$ cat src/rtl/control_sequencer.sv
// rtl/control_sequencer.sv - registered ID-stage control unit with CALL/RET/RTI/interrupt micro-sequencing
module control_sequencer #(
  parameter int PC_SLOTS = 2,
  parameter int FUNC_W   = 3,
  parameter int SLOT_W   = 3
) (
  input  logic              clk,
  input  logic              rst_n,
  input  logic [6:0]        opcode,
  input  logic              instr_valid,
  input  logic              stall,
  input  logic              flush,
  input  logic              int_req,
  output logic              wb_cntrl,
  output logic [3:0]        me_cntrl,
  output logic [FUNC_W:0]   ex_cntrl,
  output logic [6:0]        instr_id_srcs,
  output logic [SLOT_W-1:0] slot,
  output logic              pc_load,
  output logic              flag_save,
  output logic              flag_restore,
  output logic              vec_sel,
  output logic              int_ack,
  output logic              hold
);

  localparam logic [6:0]        OP_CALL   = 7'b1110000;
  localparam logic [6:0]        OP_RET    = 7'b1110001;
  localparam logic [6:0]        OP_RTI    = 7'b1110010;
  localparam logic [3:0]        ME_NOP    = 4'b0001;
  localparam logic [3:0]        ME_PUSH   = 4'b1010;
  localparam logic [3:0]        ME_POP    = 4'b0100;
  localparam logic [FUNC_W:0]   EX_NOP    = {{FUNC_W{1'b0}}, 1'b1};
  localparam logic [6:0]        SRC_JMP   = 7'b1000000;
  localparam logic [SLOT_W-1:0] LAST_SLOT = SLOT_W'(PC_SLOTS - 1);

  typedef enum logic [2:0] {IDLE, PUSHF, PUSHPC, POPPC, POPF, JUMP} state_t;

  state_t            state;
  logic              is_rti;
  logic              is_int;
  logic [SLOT_W-1:0] slot_inc;
  logic              seq_done;

  logic              dec_wb;
  logic [3:0]        dec_me;
  logic [FUNC_W:0]   dec_ex;
  logic [6:0]        dec_srcs;

  // state names the micro-op currently on the outputs; seq_done marks the
  // last one, so the following edge decodes a fresh instruction
  assign slot_inc = slot + SLOT_W'(1);
  assign seq_done = (state == IDLE) || (state == JUMP) || (state == POPF) ||
                    ((state == POPPC) && (slot == LAST_SLOT) && !is_rti);

  always_comb begin
    dec_wb   = 1'b1;
    dec_me   = ME_NOP;
    dec_ex   = EX_NOP;
    dec_srcs = 7'b0;
    if (instr_valid) begin
      casez (opcode)
        7'b0001100: dec_srcs[3] = 1'b1;
        7'b010????: begin
          dec_ex      = {FUNC_W'(opcode[2:0]), 1'b0};
          dec_wb      = 1'b0;
          dec_srcs[1] = opcode[3];
        end
        7'b011?000: begin
          dec_wb      = 1'b0;
          dec_srcs[0] = opcode[3];
        end
        7'b100?000: begin
          dec_me      = {~opcode[3], opcode[3], ~opcode[3], 1'b0};
          dec_wb      = ~opcode[3];
          dec_srcs[1] = opcode[3];
        end
        7'b101?000: begin
          dec_ex[0]   = 1'b0;
          dec_me      = {opcode[3], 3'b000};
          dec_wb      = opcode[3];
          dec_srcs[1] = 1'b1;
          dec_srcs[2] = ~opcode[3];
        end
        7'b110????: begin
          case (opcode[3:2])
            2'b00:   dec_srcs[6:4] = 3'b101;
            2'b01:   dec_srcs[6:4] = 3'b110;
            2'b10:   dec_srcs[6:4] = 3'b111;
            default: dec_srcs[6:4] = 3'b100;
          endcase
        end
        default: ;
      endcase
    end
  end

  always_ff @(posedge clk) begin
    if (!rst_n || flush) begin
      state         <= IDLE;
      is_rti        <= 1'b0;
      is_int        <= 1'b0;
      wb_cntrl      <= 1'b1;
      me_cntrl      <= ME_NOP;
      ex_cntrl      <= EX_NOP;
      instr_id_srcs <= 7'b0;
      slot          <= '0;
      pc_load       <= 1'b0;
      flag_save     <= 1'b0;
      flag_restore  <= 1'b0;
      vec_sel       <= 1'b0;
      int_ack       <= 1'b0;
      hold          <= 1'b0;
    end else if (!stall) begin
      wb_cntrl      <= 1'b1;
      me_cntrl      <= ME_NOP;
      ex_cntrl      <= EX_NOP;
      instr_id_srcs <= 7'b0;
      slot          <= '0;
      pc_load       <= 1'b0;
      flag_save     <= 1'b0;
      flag_restore  <= 1'b0;
      vec_sel       <= 1'b0;
      int_ack       <= 1'b0;
      hold          <= 1'b1;
      if (seq_done) begin
        // interrupt wins over the ID instruction, which stays put for replay
        if (int_req) begin
          state     <= PUSHF;
          is_int    <= 1'b1;
          is_rti    <= 1'b0;
          me_cntrl  <= ME_PUSH;
          flag_save <= 1'b1;
          int_ack   <= 1'b1;
        end else if (instr_valid && opcode == OP_CALL) begin
          state    <= PUSHPC;
          is_int   <= 1'b0;
          slot     <= LAST_SLOT;
          me_cntrl <= ME_PUSH;
        end else if (instr_valid && (opcode == OP_RET || opcode == OP_RTI)) begin
          state    <= POPPC;
          is_rti   <= (opcode == OP_RTI);
          me_cntrl <= ME_POP;
          pc_load  <= (PC_SLOTS == 1);
        end else begin
          state         <= IDLE;
          hold          <= 1'b0;
          wb_cntrl      <= dec_wb;
          me_cntrl      <= dec_me;
          ex_cntrl      <= dec_ex;
          instr_id_srcs <= dec_srcs;
        end
      end else begin
        case (state)
          PUSHF: begin
            state    <= PUSHPC;
            slot     <= LAST_SLOT;
            me_cntrl <= ME_PUSH;
          end
          PUSHPC: begin
            if (slot == '0) begin
              state         <= JUMP;
              instr_id_srcs <= SRC_JMP;
              vec_sel       <= is_int;
            end else begin
              slot     <= slot - SLOT_W'(1);
              me_cntrl <= ME_PUSH;
            end
          end
          POPPC: begin
            me_cntrl <= ME_POP;
            if (slot == LAST_SLOT) begin
              state        <= POPF;
              flag_restore <= 1'b1;
            end else begin
              slot    <= slot_inc;
              pc_load <= (slot_inc == LAST_SLOT);
            end
          end
          default: begin
            state <= IDLE;
            hold  <= 1'b0;
          end
        endcase
      end
    end
  end

endmodule

$ cat config.mk
export PLATFORM = asap7
export DESIGN_NAME = control_sequencer
export DESIGN_NICKNAME = d
export VERILOG_FILES = /design/src/rtl/control_sequencer.sv
export SDC_FILE = /design/constraint.sdc
export NUM_CORES = 1
export LEC_CHECK = 0
export BUFFER_PORTS_ARGS = -buffer_cell BUFx2_ASAP7_75t_R
export CORE_ASPECT_RATIO = 1.75
export CORE_UTILIZATION = 60
export CORNER = BC
export DETAILED_ROUTE_END_ITERATION = 7
export GPL_ROUTABILITY_DRIVEN = 0
export PLACE_DENSITY = 0.86
export SYNTH_ARGS = -nofsm -noshare
export SYNTH_HDL_FRONTEND = slang
export SYNTH_SLANG_ARGS = --single-unit
$ cat constraint.sdc
# times in ps, capacitances in fF
create_clock -name clk -period 280 [get_ports clk]
set_input_delay 14 -clock clk [delete_from_list [all_inputs] [get_ports clk]]
set_output_delay 14 -clock clk [all_outputs]
set_load 3 [all_outputs]
# Yosys cells after proc, flatten, opt, wreduce, memory -nomap -nowiden
# Cells that the tools add are included.
# Widths: inputs -> output; s select.
[totals]
register_bits = 29
out_inout_bits = 25
[op_classes]
n_addsub = 2
n_eq_ne = 21
muxes = 68
n_bitwise = 2
reduce_logical = 23
[ops]
columns = ["op", "count"]
rows = [
  ["$mux 7", 7],
  ["$mux 4", 11],
  ["$mux 1", 32],
  ["$mux 3", 8],
  ["$eq 7x7->1 const B", 3],
  ["$pmux 3 s3", 2],
  ["$eq 6x6->1 const B", 2],
  ["$pmux 4 s3", 1],
  ["$eq 3x1->1 const B", 3],
  ["$eq 3x2->1 const B", 3],
  ["$eq 3x3->1 const B", 3],
  ["$pmux 4 s2", 1],
  ["$eq 7x4->1 const B", 1],
  ["$eq 6x5->1 const B", 1],
  ["$logic_not 3->1", 2],
  ["$mux 2", 3],
  ["$pmux 2 s3", 1],
  ["$reduce_and 3->1", 2],
  ["$reduce_or 2->1", 3],
  ["$logic_or 1x1->1", 5],
  ["$logic_and 1x1->1", 4],
  ["$reduce_and 4->1", 1],
  ["$reduce_bool 2->1", 2],
  ["$add 3x1->3 const B", 1],
  ["other kinds (12)", 14],
]

# Logic depth before layout (Yosys ltp)
# Gate-level depths: netlist of the first run.
[logic_depth]
ltp_word = 8
mapped_depth = 7
mapped_depth_nobuf = 5

# Worst setup path after synthesis of the first run
# No wires, ideal clock.
[synth_timing]
kind = "register -> register"
startpoint = "register slot[0]"
endpoint = "register me_cntrl[1]"
arrival_ps = 175.5
required_ps = 264.8
path_slack_ps = 89.3
path_stages_with_launch = 7
n_path_buf = 1
period_less_slack_ps = 190.7
cell_sequence = "DFFHQNx1 > INVx2 > AND4x1 > AO21x1 > BUFx3 > AND4x1 > OA211x2"
[synth_via]
elab_chain_len = 5
word_cells_on_any_way = 8
classes_between = "eq/ne (1); mux (3); reduce/logical (4)"
[synth_rtl]
columns = ["element", "line_no", "source"]
rows = [
  ["start: declaration", "18", "output logic [SLOT_W-1:0] slot,"],
  ["start signal: assignment", "166", "slot <= slot - SLOT_W'(1);"],
  ["start signal: assignment", "176", "slot <= slot_inc;"],
  ["branches (longest 4 deep; another with $mux 4)", "n/a", ""],
  ["$mux 4 *", "126", "if (seq_done) begin"],
  ["end signal: assignment", "149", "me_cntrl <= dec_me;"],
  ["end: declaration", "15", "output logic [3:0] me_cntrl,"],
]
# Mark *: on every way between the ends.
# A chain may end at the register's enable or synchronous reset.

# Worst setup path after layout of the first run
[layout_timing]
startpoint = "register state[1]"
endpoint = "register instr_id_srcs[6]"
[layout_via]
elab_chain_len = 5
word_cells_on_any_way = 12
classes_between = "eq/ne (4); mux (2); reduce/logical (6)"
[layout_rtl]
columns = ["element", "line_no", "source"]
rows = [
  ["start: declaration", "39", "state_t state;"],
  ["start signal: assignment", "100", "state <= IDLE;"],
  ["start signal: assignment", "129", "state <= PUSHF;"],
  ["start signal: assignment", "136", "state <= PUSHPC;"],
  ["$eq 3x3->1 (tied with other cells)", "53", "assign seq_done = (state == IDLE) || (state == JUMP) || (state == POPF) ||"],
  ["$logic_or 1x1->1 / $logic_and 1x1->1 (equally long branches) (2 in a row)", "53, 54", ""],
  ["$logic_or 1x1->1", "53", ""],
  ["$mux 7 *", "126", ""],
  ["end signal: assignment", "151", "instr_id_srcs <= dec_srcs;"],
  ["end: declaration", "17", "output logic [6:0] instr_id_srcs,"],
]
# Every way passes the cells marked *; elsewhere a longest branch is shown, timed or not.

==> metrics.md, run 1 <==
| Metric | Value |
|---|---|
| Crit. End Element | `register` |
| Synth area leader | `DFFHQNx1` |
| Power after layout | `0.318 mW` |
| Largest cells by area after synthesis | `DFFHQNx1, INVx1, AND2x2` |
| Synth Flop Type | `DFFHQNx1` |
| Root Buffer | `BUFx2` |
| Worst VDD drop | `0.00427 V` |
| Most frequent cell after synthesis | `INVx1` |
| Buffers added on ports | `37` |
| Htree depth | `2` |
| Critical path's top delay family | `simple AND/OR/NAND/NOR gates` |
| Power density cells | `10300 nW/um^2` |
| Hold path depth | `3` |
| Crit path buffers/inverters | `1` |
| Worst EP required | `310 ps` |
| Synth Warn # | `1` |
| Final WS setup | `72.9 ps` |
| Crit Path Max Fanout | `12` |
| Antenna Nets Post-Route | `0` |
| WP depth | `5` |
| Actual slew at the worst max-slew pin | `89.4 ps` |
| Status | `finished clean` |
| Vias in the first global route | `2065` |
| Share of cells above drive strength 1 | `36.9%` |
| Critical-path top delay cell | `DFFHQNx1` |
| Drt wl/cell | `1.73 um` |
| Critical Path AT | `237 ps` |
| Syn nets | `238` |
| Minimum clock period | `207 ps` |
| GRT Overall Usage | `9.47%` |
| WL M3 | `315 um` |
| Routed Wire Length | `559 um` |
| Hold Fails Final Rpt | `0` |
| Reported leakage power | `18.7 nW` |
| DR DRC count | `0` |
| Fin Clk Skew | `3.78 ps` |
| Final period util | `74.0%` |
| Die Y | `10.8 um` |
| CTS tree | `built` |
| Slowest stage delay, CP | `59 ps` |
| Worst path cell trace | `INVx2 > AND3x2 > AO21x1 > AND5x1 > OA211x2` |
| Die width | `7.01 um` |
| Worst hold slack | `3.89 ps` |
| Number of CTS-inserted buffers | `5` |
| # clock sinks | `29` |
| Cts hold-fix bufs | `0` |
| Normalized max-slew margin | `72.1%` |
| Area Growth Syn to Fin | `16.6%` |
| Starting Density | `61.5%` |
| Share of the synthesized area in the top cell type | `32.0%` |
| M4 Routed Length | `42 um` |
| Max Cap Viol | `0` |
| Pins Over Slew Limit | `0` |
| Final setup viols | `0` |
| Synthesized area | `26.4 um^2` |
| Largest net degree at the start of global routing | `23` |
| Worst skew pair latency | `38 ps` |
| Setup crit start kind | `register` |
| Max Root-Sink Buffers | `2` |
| Post-CTS Resized | `0` |
| N_diodes | `0` |
| Min-delay worst type | `input pin to register` |
| Reg2Reg Depth | `5` |
| Seq/Total Area, Yosys | `32.0%` |
| Yosys reg bits | `29` |
| Router iterations before antenna repair | `2` |
| Global-route wire length before repair | `913 um` |
| Commonest cells in the synthesized netlist | `INVx1, DFFHQNx1, AND2x2` |
| Die area | `75.6 um^2` |
| Post-synth ARST share | `0%` |
| Cell Rows | `32` |
| CP Class | `register to register` |
| Postcts setup bufs | `0` |
| DR iter-0 viols | `51` |
| Fmax | `4830 MHz` |
| RSZ-0062 raised after global routing | `false` |
| Dpl ws | `73.1 ps` |
| Setup TNS | `0 ps` |
| Synth cell types | `34` |
| Synth Area per Inst | `0.117 um^2` |
| GRT overflow | `0` |
| Fin nets | `272` |
| Synthesized instance count | `225` |
| M2 WL | `172 um` |
| Clock-pin slew on the worst setup and hold paths | `23 ps` |
| DP Wirelength | `430 um` |
| Top-level port count | `38` |
| Vias/cell | `6.69` |
| Via count | `2169` |
| CORE AREA | `42.9 um^2` |
logic make-up after synthesis:
logic type	synth area share [%]
compound gates	24.8
xor+xnor	1.82
simple gates	30.9
buf+inv	10.4
flops	32.0
per-layer routing:
metal | part of all wire, % | vias to the layer above | global-route usage (%)
M7 | 0 | - | 0
M3 | 56 | 126 | 22.1
M1 | - | 860 | -
M2 | 31 | 1153 | 16.2
M5 | 5.0 | 0 | 4.30
M4 | 7.5 | 30 | 2.97
M6 | 0 | 0 | 0
final cells by class:
type,count,area [um^2]
Clock buffer,7,0.554
Clock inverter,1,0.0729
Fill cell,251,12.1
Inverter,41,1.85
Multi-Input combinational cell,144,15.2
Sequential cell,29,8.46
Tap cell,64,1.87
Timing Repair Buffer,38,2.78
tightest hold or removal path, stage by stage:
cell and delay (ps):
BUFx2 19, OR4x1 15, AOI22x1 7
registers in the layout, indices dropped and copies added, names as in the netlist:
| signal | cells |
|---|---|
| me_cntrl | 4 |
| slot | 3 |
| vec_sel | 1 |
| pc_load | 1 |
| wb_cntrl | 1 |
| is_rti | 1 |
| ex_cntrl | 4 |
| instr_id_srcs | 7 |
| int_ack | 1 |
| is_int | 1 |
| state | 3 |
| flag_restore | 1 |
| hold | 1 |
power breakdown:
group          switching (mW)  leakage (nW)  internal [mW]
Combinational          0.0355          13.6         0.0235
Clock                  0.0586         0.397         0.0389
Sequential            0.00291          4.65          0.159
Total                  0.0970          18.7          0.221
placed cells by master (no fill, tap or decap), types with 4 or more instances in the layout:
| master | netlist | routed |
|---|---|---|
| OA21x2 | 11 | 11 |
| OR5x1 | 5 | 5 |
| INVx2 | 4 | 4 |
| NAND2x1 | 15 | 15 |
| NOR2x1 | 4 | 4 |
| DFFHQNx1 | 29 | 29 |
| AO21x1 | 15 | 15 |
| AO32x1 | 6 | 6 |
| AND4x1 | 5 | 5 |
| BUFx2 | 8 | 43 |
| OR3x1 | 9 | 9 |
| INVx1 | 37 | 37 |
| AND2x2 | 16 | 16 |
| OA211x2 | 5 | 5 |
| AOI211x1 | 4 | 4 |
| AOI21x1 | 5 | 5 |
| AND3x1 | 13 | 13 |
| OR4x1 | 6 | 6 |
through the flow:
stage               area, um^2  util [%]  cells
detailed placement        30.2      70.2    316
global placement          30.2      70.2    316
global route              30.8      71.7    324
finish                    30.8      71.7    324
floorplan                 26.4         -    225
CTS                       30.8      71.7    324
worst paths after layout:
| path | from | to | slack (ps) |
|---|---|---|---|
| setup / recovery | state[1] | instr_id_srcs[6] | 73 |
| hold / removal | int_req | me_cntrl[0] | 4 |
| setup reg to reg | state[1] | instr_id_srcs[6] | 73 |
| hold reg to reg | ex_cntrl[0] | ex_cntrl[0] | 36 |
Power figures use the tool's default switching activity.
==> run 2: changes to the inputs <==
--- a/config.mk
+++ b/config.mk
@@ -5,13 +5,14 @@
 export SDC_FILE = /design/constraint.sdc
 export NUM_CORES = 1
 export LEC_CHECK = 0
+export ABC_AREA = 1
 export BUFFER_PORTS_ARGS = -buffer_cell BUFx2_ASAP7_75t_R
 export CORE_ASPECT_RATIO = 1.75
-export CORE_UTILIZATION = 60
+export CORE_UTILIZATION = 52
 export CORNER = BC
 export DETAILED_ROUTE_END_ITERATION = 7
 export GPL_ROUTABILITY_DRIVEN = 0
-export PLACE_DENSITY = 0.86
+export PLACE_DENSITY = 0.78
 export SYNTH_ARGS = -nofsm -noshare
 export SYNTH_HDL_FRONTEND = slang
 export SYNTH_SLANG_ARGS = --single-unit
==> constraint.sdc (replaced) <==
# times in ps, capacitances in fF
create_clock -name clk -period 190 [get_ports clk]
set_input_delay 9.5 -clock clk [delete_from_list [all_inputs] [get_ports clk]]
set_output_delay 9.5 -clock clk [all_outputs]
set_load 3 [all_outputs]
==> metrics.md, run 2 <==
| Metric | Value |
|---|---|
| Status | `finished clean` |
| Syn nets | `283` |
| Post-synth ARST share | `0%` |
| RSZ-0062 raised after global routing | `false` |
| Slowest stage delay, CP | `49 ps` |
| Most frequent cell after synthesis | `INVx1` |
| GRT Overall Usage | `8.09%` |
| Power after layout | `0.563 mW` |
| Max Root-Sink Buffers | `2` |
| Vias/cell | `5.71` |
| Actual slew at the worst max-slew pin | `91.7 ps` |
| Max Cap Viol | `0` |
| Fin nets | `324` |
| Commonest cells in the synthesized netlist | `INVx1, NAND2x1, DFFHQNx1` |
| Setup TNS | `0 ps` |
| Htree depth | `2` |
| Share of the synthesized area in the top cell type | `27.0%` |
| CP Class | `register to register` |
| Final period util | `95.5%` |
| Synth area leader | `DFFHQNx1` |
| Cell Rows | `37` |
| DR iter-0 viols | `24` |
| Starting Density | `53.8%` |
| Fmax | `5510 MHz` |
| Die width | `7.87 um` |
| Cts hold-fix bufs | `0` |
| Post-CTS Resized | `0` |
| CORE AREA | `58.3 um^2` |
| Die area | `96.5 um^2` |
| Synth Area per Inst | `0.116 um^2` |
| Synthesized area | `31.3 um^2` |
| Buffers added on ports | `37` |
| GRT overflow | `0` |
| Synth cell types | `33` |
| Number of CTS-inserted buffers | `5` |
| Router iterations before antenna repair | `2` |
| Dpl ws | `6.63 ps` |
| Reported leakage power | `22.5 nW` |
| Worst VDD drop | `0.0117 V` |
| Vias in the first global route | `2253` |
| Via count | `2197` |
| Worst path cell trace | `INVx2 > AND3x1 > AOI21x1 > NOR2x2 > AO21x1 > AND3x1` |
| Fin Clk Skew | `2.96 ps` |
| Critical Path AT | `211 ps` |
| Most frequent cells in the layout | `BUFx2, INVx1, NAND2x1, DFFHQNx1, NOR2x1` |
| Drt wl/cell | `1.51 um` |
| Share of cells above drive strength 1 | `33.4%` |
| Clock-pin slew on the worst setup and hold paths | `21 ps` |
| Area Growth Syn to Fin | `17.3%` |
| DP Wirelength | `501 um` |
| Antenna Nets Post-Route | `0` |
| Hold Fails Final Rpt | `0` |
| Crit Path Max Fanout | `6` |
| Pins Over Slew Limit | `0` |
| Min-delay worst type | `input pin to register` |
| Yosys reg bits | `29` |
| Worst EP required | `220 ps` |
| Minimum clock period | `181 ps` |
| Reg with most FFs | `instr_id_srcs` |
| Routed Wire Length | `583 um` |
| Power density cells | `15300 nW/um^2` |
| CTS tree | `built` |
| Synth Flop Type | `DFFHQNx1` |
| Crit. End Element | `register` |
| Worst hold slack | `2.01 ps` |
| Global-route wire length before repair | `971 um` |
| Max reg flops | `7` |
| Worst skew pair latency | `37 ps` |
| Most common cell after layout, fill and taps aside | `BUFx2` |
| Synthesized instance count | `270` |
| N_diodes | `0` |
| DR DRC count | `0` |
| Largest net degree at the start of global routing | `25` |
| Largest regs | `instr_id_srcs x7, ex_cntrl x4, me_cntrl x4` |
| # clock sinks | `29` |
| Final WS setup | `8.50 ps` |
| Top-level port count | `38` |
| Most used cell, CP | `AND3x1` |
| Final setup viols | `0` |
| Synth Warn # | `1` |
| Setup crit start kind | `register` |
| Postcts setup bufs | `0` |
| Seq/Total Area, Yosys | `27.0%` |
| Largest cells by area after synthesis | `DFFHQNx1, NAND2x1, AOI21x1` |
| Die Y | `12.3 um` |
| Root Buffer | `BUFx2` |
| Critical-path top delay cell | `DFFHQNx1` |
| Normalized max-slew margin | `71.3%` |
run 2: changes by cell type after synthesis, moves of 5 or more:
cell	change
OR3x1	-8
OR4x1	-5
OAI21x1	+7
NOR2x2	+12
AOI21x1	+19
NAND2x1	+20
NAND3x1	+10
AND3x1	-5
AND2x2	-8
OR5x1	-5
AO32x1	-5
NOR2x1	+22
AND4x1	-5
NAND2x2	+6
run 2: final timing paths:
kind         slack (ps)               end  startpoint  cells after the start
max                   9       me_cntrl[2]    state[1]                      6
min                   2  instr_id_srcs[4]   opcode[2]                      4
max reg2reg           9       me_cntrl[2]    state[1]                      6
min reg2reg          42           vec_sel      is_int                      1
run 2: logic make-up (layout without fill, tap and decap cells):
kind of cell	count (synthesis)	count (layout)	synth area share [%]
AND/OR/NAND/NOR	114	114	38.7
XOR/XNOR	1	1	0.512
flip-flops	29	29	27.0
buffers and inverters	63	104	11.5
AO/OA/AOI/OAI	63	63	22.3
run 2: through the flow:
step,instances,area (um^2),util (%)
after detailed placement,378,35.8,61.5
final,385,36.7,63.1
after global placement,378,35.8,61.5
after global routing,385,36.7,63.1
after CTS,385,36.7,63.1
after floorplan,270,31.3,-
run 2: worst max-delay path, delay by kind of cell (launching register included):
| family | cells | cell delay (ps) |
|---|---|---|
| simple gates | 3 | 60 |
| flops | 1 | 49 |
| compound gates | 2 | 44 |
| buf+inv | 1 | 19 |
run 2: per-layer routing:
layer	wire [um]	global-route usage [%]	vias to the layer above
M7	0	0	-
M6	0	0	0
M5	29	3.94	0
M4	27	1.91	27
M3	338	19.1	62
M2	188	13.9	1180
M1	-	-	928
run 2: cell type report:
class                           count  area, um^2
Clock buffer                        7       0.919
Fill cell                         349        21.5
Inverter                           50        2.36
Multi-Input combinational cell    178        19.3
Sequential cell                    29        8.46
Tap cell                           74        2.16
Timing Repair Buffer               47        3.57
run 2: power breakdown:
group	switching [mW]	internal [mW]	total, mW
Sequential	0.00449	0.235	0.239
Combinational	0.0799	0.0425	0.122
Clock	0.0838	0.118	0.201
==> run 3: changes to the inputs <==
--- a/config.mk
+++ b/config.mk
@@ -5,14 +5,14 @@
 export SDC_FILE = /design/constraint.sdc
 export NUM_CORES = 1
 export LEC_CHECK = 0
-export ABC_AREA = 1
 export BUFFER_PORTS_ARGS = -buffer_cell BUFx2_ASAP7_75t_R
 export CORE_ASPECT_RATIO = 1.75
-export CORE_UTILIZATION = 52
+export CORE_UTILIZATION = 51
 export CORNER = BC
 export DETAILED_ROUTE_END_ITERATION = 7
 export GPL_ROUTABILITY_DRIVEN = 0
 export PLACE_DENSITY = 0.78
+export SETUP_SLACK_MARGIN = 2.0
 export SYNTH_ARGS = -nofsm -noshare
 export SYNTH_HDL_FRONTEND = slang
 export SYNTH_SLANG_ARGS = --single-unit
==> metrics.md, run 3 (synthesis gave the netlist of run 1 again) <==
| Metric | Value |
|---|---|
| Final setup viols | `0` |
| Max Root-Sink Buffers | `2` |
| Share of cells above drive strength 1 | `41.1%` |
| RSZ-0062 raised after global routing | `false` |
| Reported leakage power | `20.6 nW` |
| Status | `finished clean` |
| Final period util | `95.9%` |
| M3 Usage GRT | `20.9%` |
| GRT busiest layer | `M3` |
| DR DRC count | `0` |
| M2 usage | `14.3%` |
| Max Cap Viol | `0` |
| DP Wirelength | `469 um` |
| Power density cells | `14400 nW/um^2` |
| Min-delay worst type | `input pin to register` |
| Dpl ws | `5.64 ps` |
| Most frequent cells in the layout | `BUFx2, INVx1, DFFHQNx1, AND2x2` |
| Global-route wire length before repair | `937 um` |
| Setup crit start kind | `register` |
| Pins Over Slew Limit | `0` |
| Fin nets | `288` |
| Vias/cell | `6.38` |
| CORE AREA | `49.6 um^2` |
| Vias in the first global route | `2070` |
| DR iter-0 viols | `56` |
| Number of CTS-inserted buffers | `5` |
| GRT overflow | `0` |
| Htree depth | `2` |
| Antenna Nets Post-Route | `0` |
| Drt wl/cell | `1.73 um` |
| Area Growth Syn to Fin | `22.4%` |
| # clock sinks | `29` |
| Clock-pin slew on the worst setup and hold paths | `21 ps` |
| Buffers added on ports | `37` |
| Worst skew pair latency | `36 ps` |
| Root Buffer | `BUFx2` |
| Die Y | `11.5 um` |
| Top-level port count | `38` |
| Normalized max-slew margin | `82.0%` |
| Hold Fails Final Rpt | `0` |
| Final WS setup | `7.78 ps` |
| Router iterations before antenna repair | `2` |
| Actual slew at the worst max-slew pin | `57.8 ps` |
| Starting Density | `53.3%` |
| Routed Wire Length | `592 um` |
| Largest net degree at the start of global routing | `22` |
| M4 usage | `2.21%` |
| Crit. End Element | `register` |
| Max reg flops | `7` |
| Setup TNS | `0 ps` |
| Minimum clock period | `182 ps` |
| Via count | `2187` |
| N_diodes | `0` |
| Fmax | `5490 MHz` |
| Most common cell after layout, fill and taps aside | `BUFx2` |
| Crit Path Max Fanout | `10` |
| Fin Clk Skew | `2.71 ps` |
| GRT Overall Usage | `8.48%` |
| Die area | `85.7 um^2` |
| Cell Rows | `34` |
| CP Class | `register to register` |
| Worst EP required | `225 ps` |
| Critical Path AT | `217 ps` |
| CTS tree | `built` |
| Die width | `7.44 um` |
| Largest regs | `instr_id_srcs x7, ex_cntrl x4, me_cntrl x4` |
| Postcts setup bufs | `0` |
| Worst VDD drop | `0.00571 V` |
| Reg with most FFs | `instr_id_srcs` |
==> run 3: final timing paths <==
check / start / endpoint / slack (ps) / depth (start not counted)
worst max register to register: state[1] / is_int / 8 / 6
worst max-delay path: state[1] / is_int / 8 / 6
worst min-delay path: opcode[0] / ex_cntrl[1] / 3 / 3
worst min register to register: ex_cntrl[0] / ex_cntrl[0] / 36 / 1
==> run 3: cell type report <==
class / instances / area (um^2)
Multi-Input combinational cell: 144 / 15.2
Inverter: 41 / 1.87
Tap cell: 68 / 1.98
Sequential cell: 29 / 8.47
Timing Repair Buffer: 54 / 4.23
Clock buffer: 7 / 0.554
Fill cell: 312 / 17.3
==> run 3: report_power, final <==
part	switching (mW)	total, mW	internal (mW)
clock	0.0792	0.134	0.0547
combinational	0.0554	0.0958	0.0404
sequential	0.00282	0.237	0.234
==> run 3: metal layers <==
| metal | wire (um) | up-vias |
|---|---|---|
| M1 | - | 891 |
| M2 | 183 | 1152 |
| M3 | 348 | 115 |
| M4 | 36 | 29 |
| M5 | 23 | 0 |
| M6 | 0 | 0 |
| M7 | 0 | - |
==> run 3: stage by stage <==
step / utilization [%] / std cells / hold slack [ps] / power [mW] / cell area [um^2]
after floorplan: - / 225 / 19.6 / 0.316 / 26.4
after detailed placement: 63.9 / 335 / 35.6 / 0.341 / 31.7
after global routing: 65.2 / 343 / 1.94 / 0.476 / 32.3
final: 65.2 / 343 / 3.14 / 0.467 / 32.3
after global placement: 63.9 / 335 / 35.7 / 0.340 / 31.7
after CTS: 65.0 / 342 / 0.194 / 0.466 / 32.2
==> run 3: repair_timing <==
action / 4_1_cts / 5_1_grt
setup endpoints to repair: 0 / 1
hold buffers: 0 / 1
gates resized for setup: 0 / 1
hold endpoints to repair: 0 / 1
==> run 3: critical path, stage by stage, from the launching register on <==
cell and delay [ps]:
DFFHQNx1 49, INVx2 11, AND3x2 22, BUFx3 16, AOI21x1 21, OR4x1 30, AO33x2 30
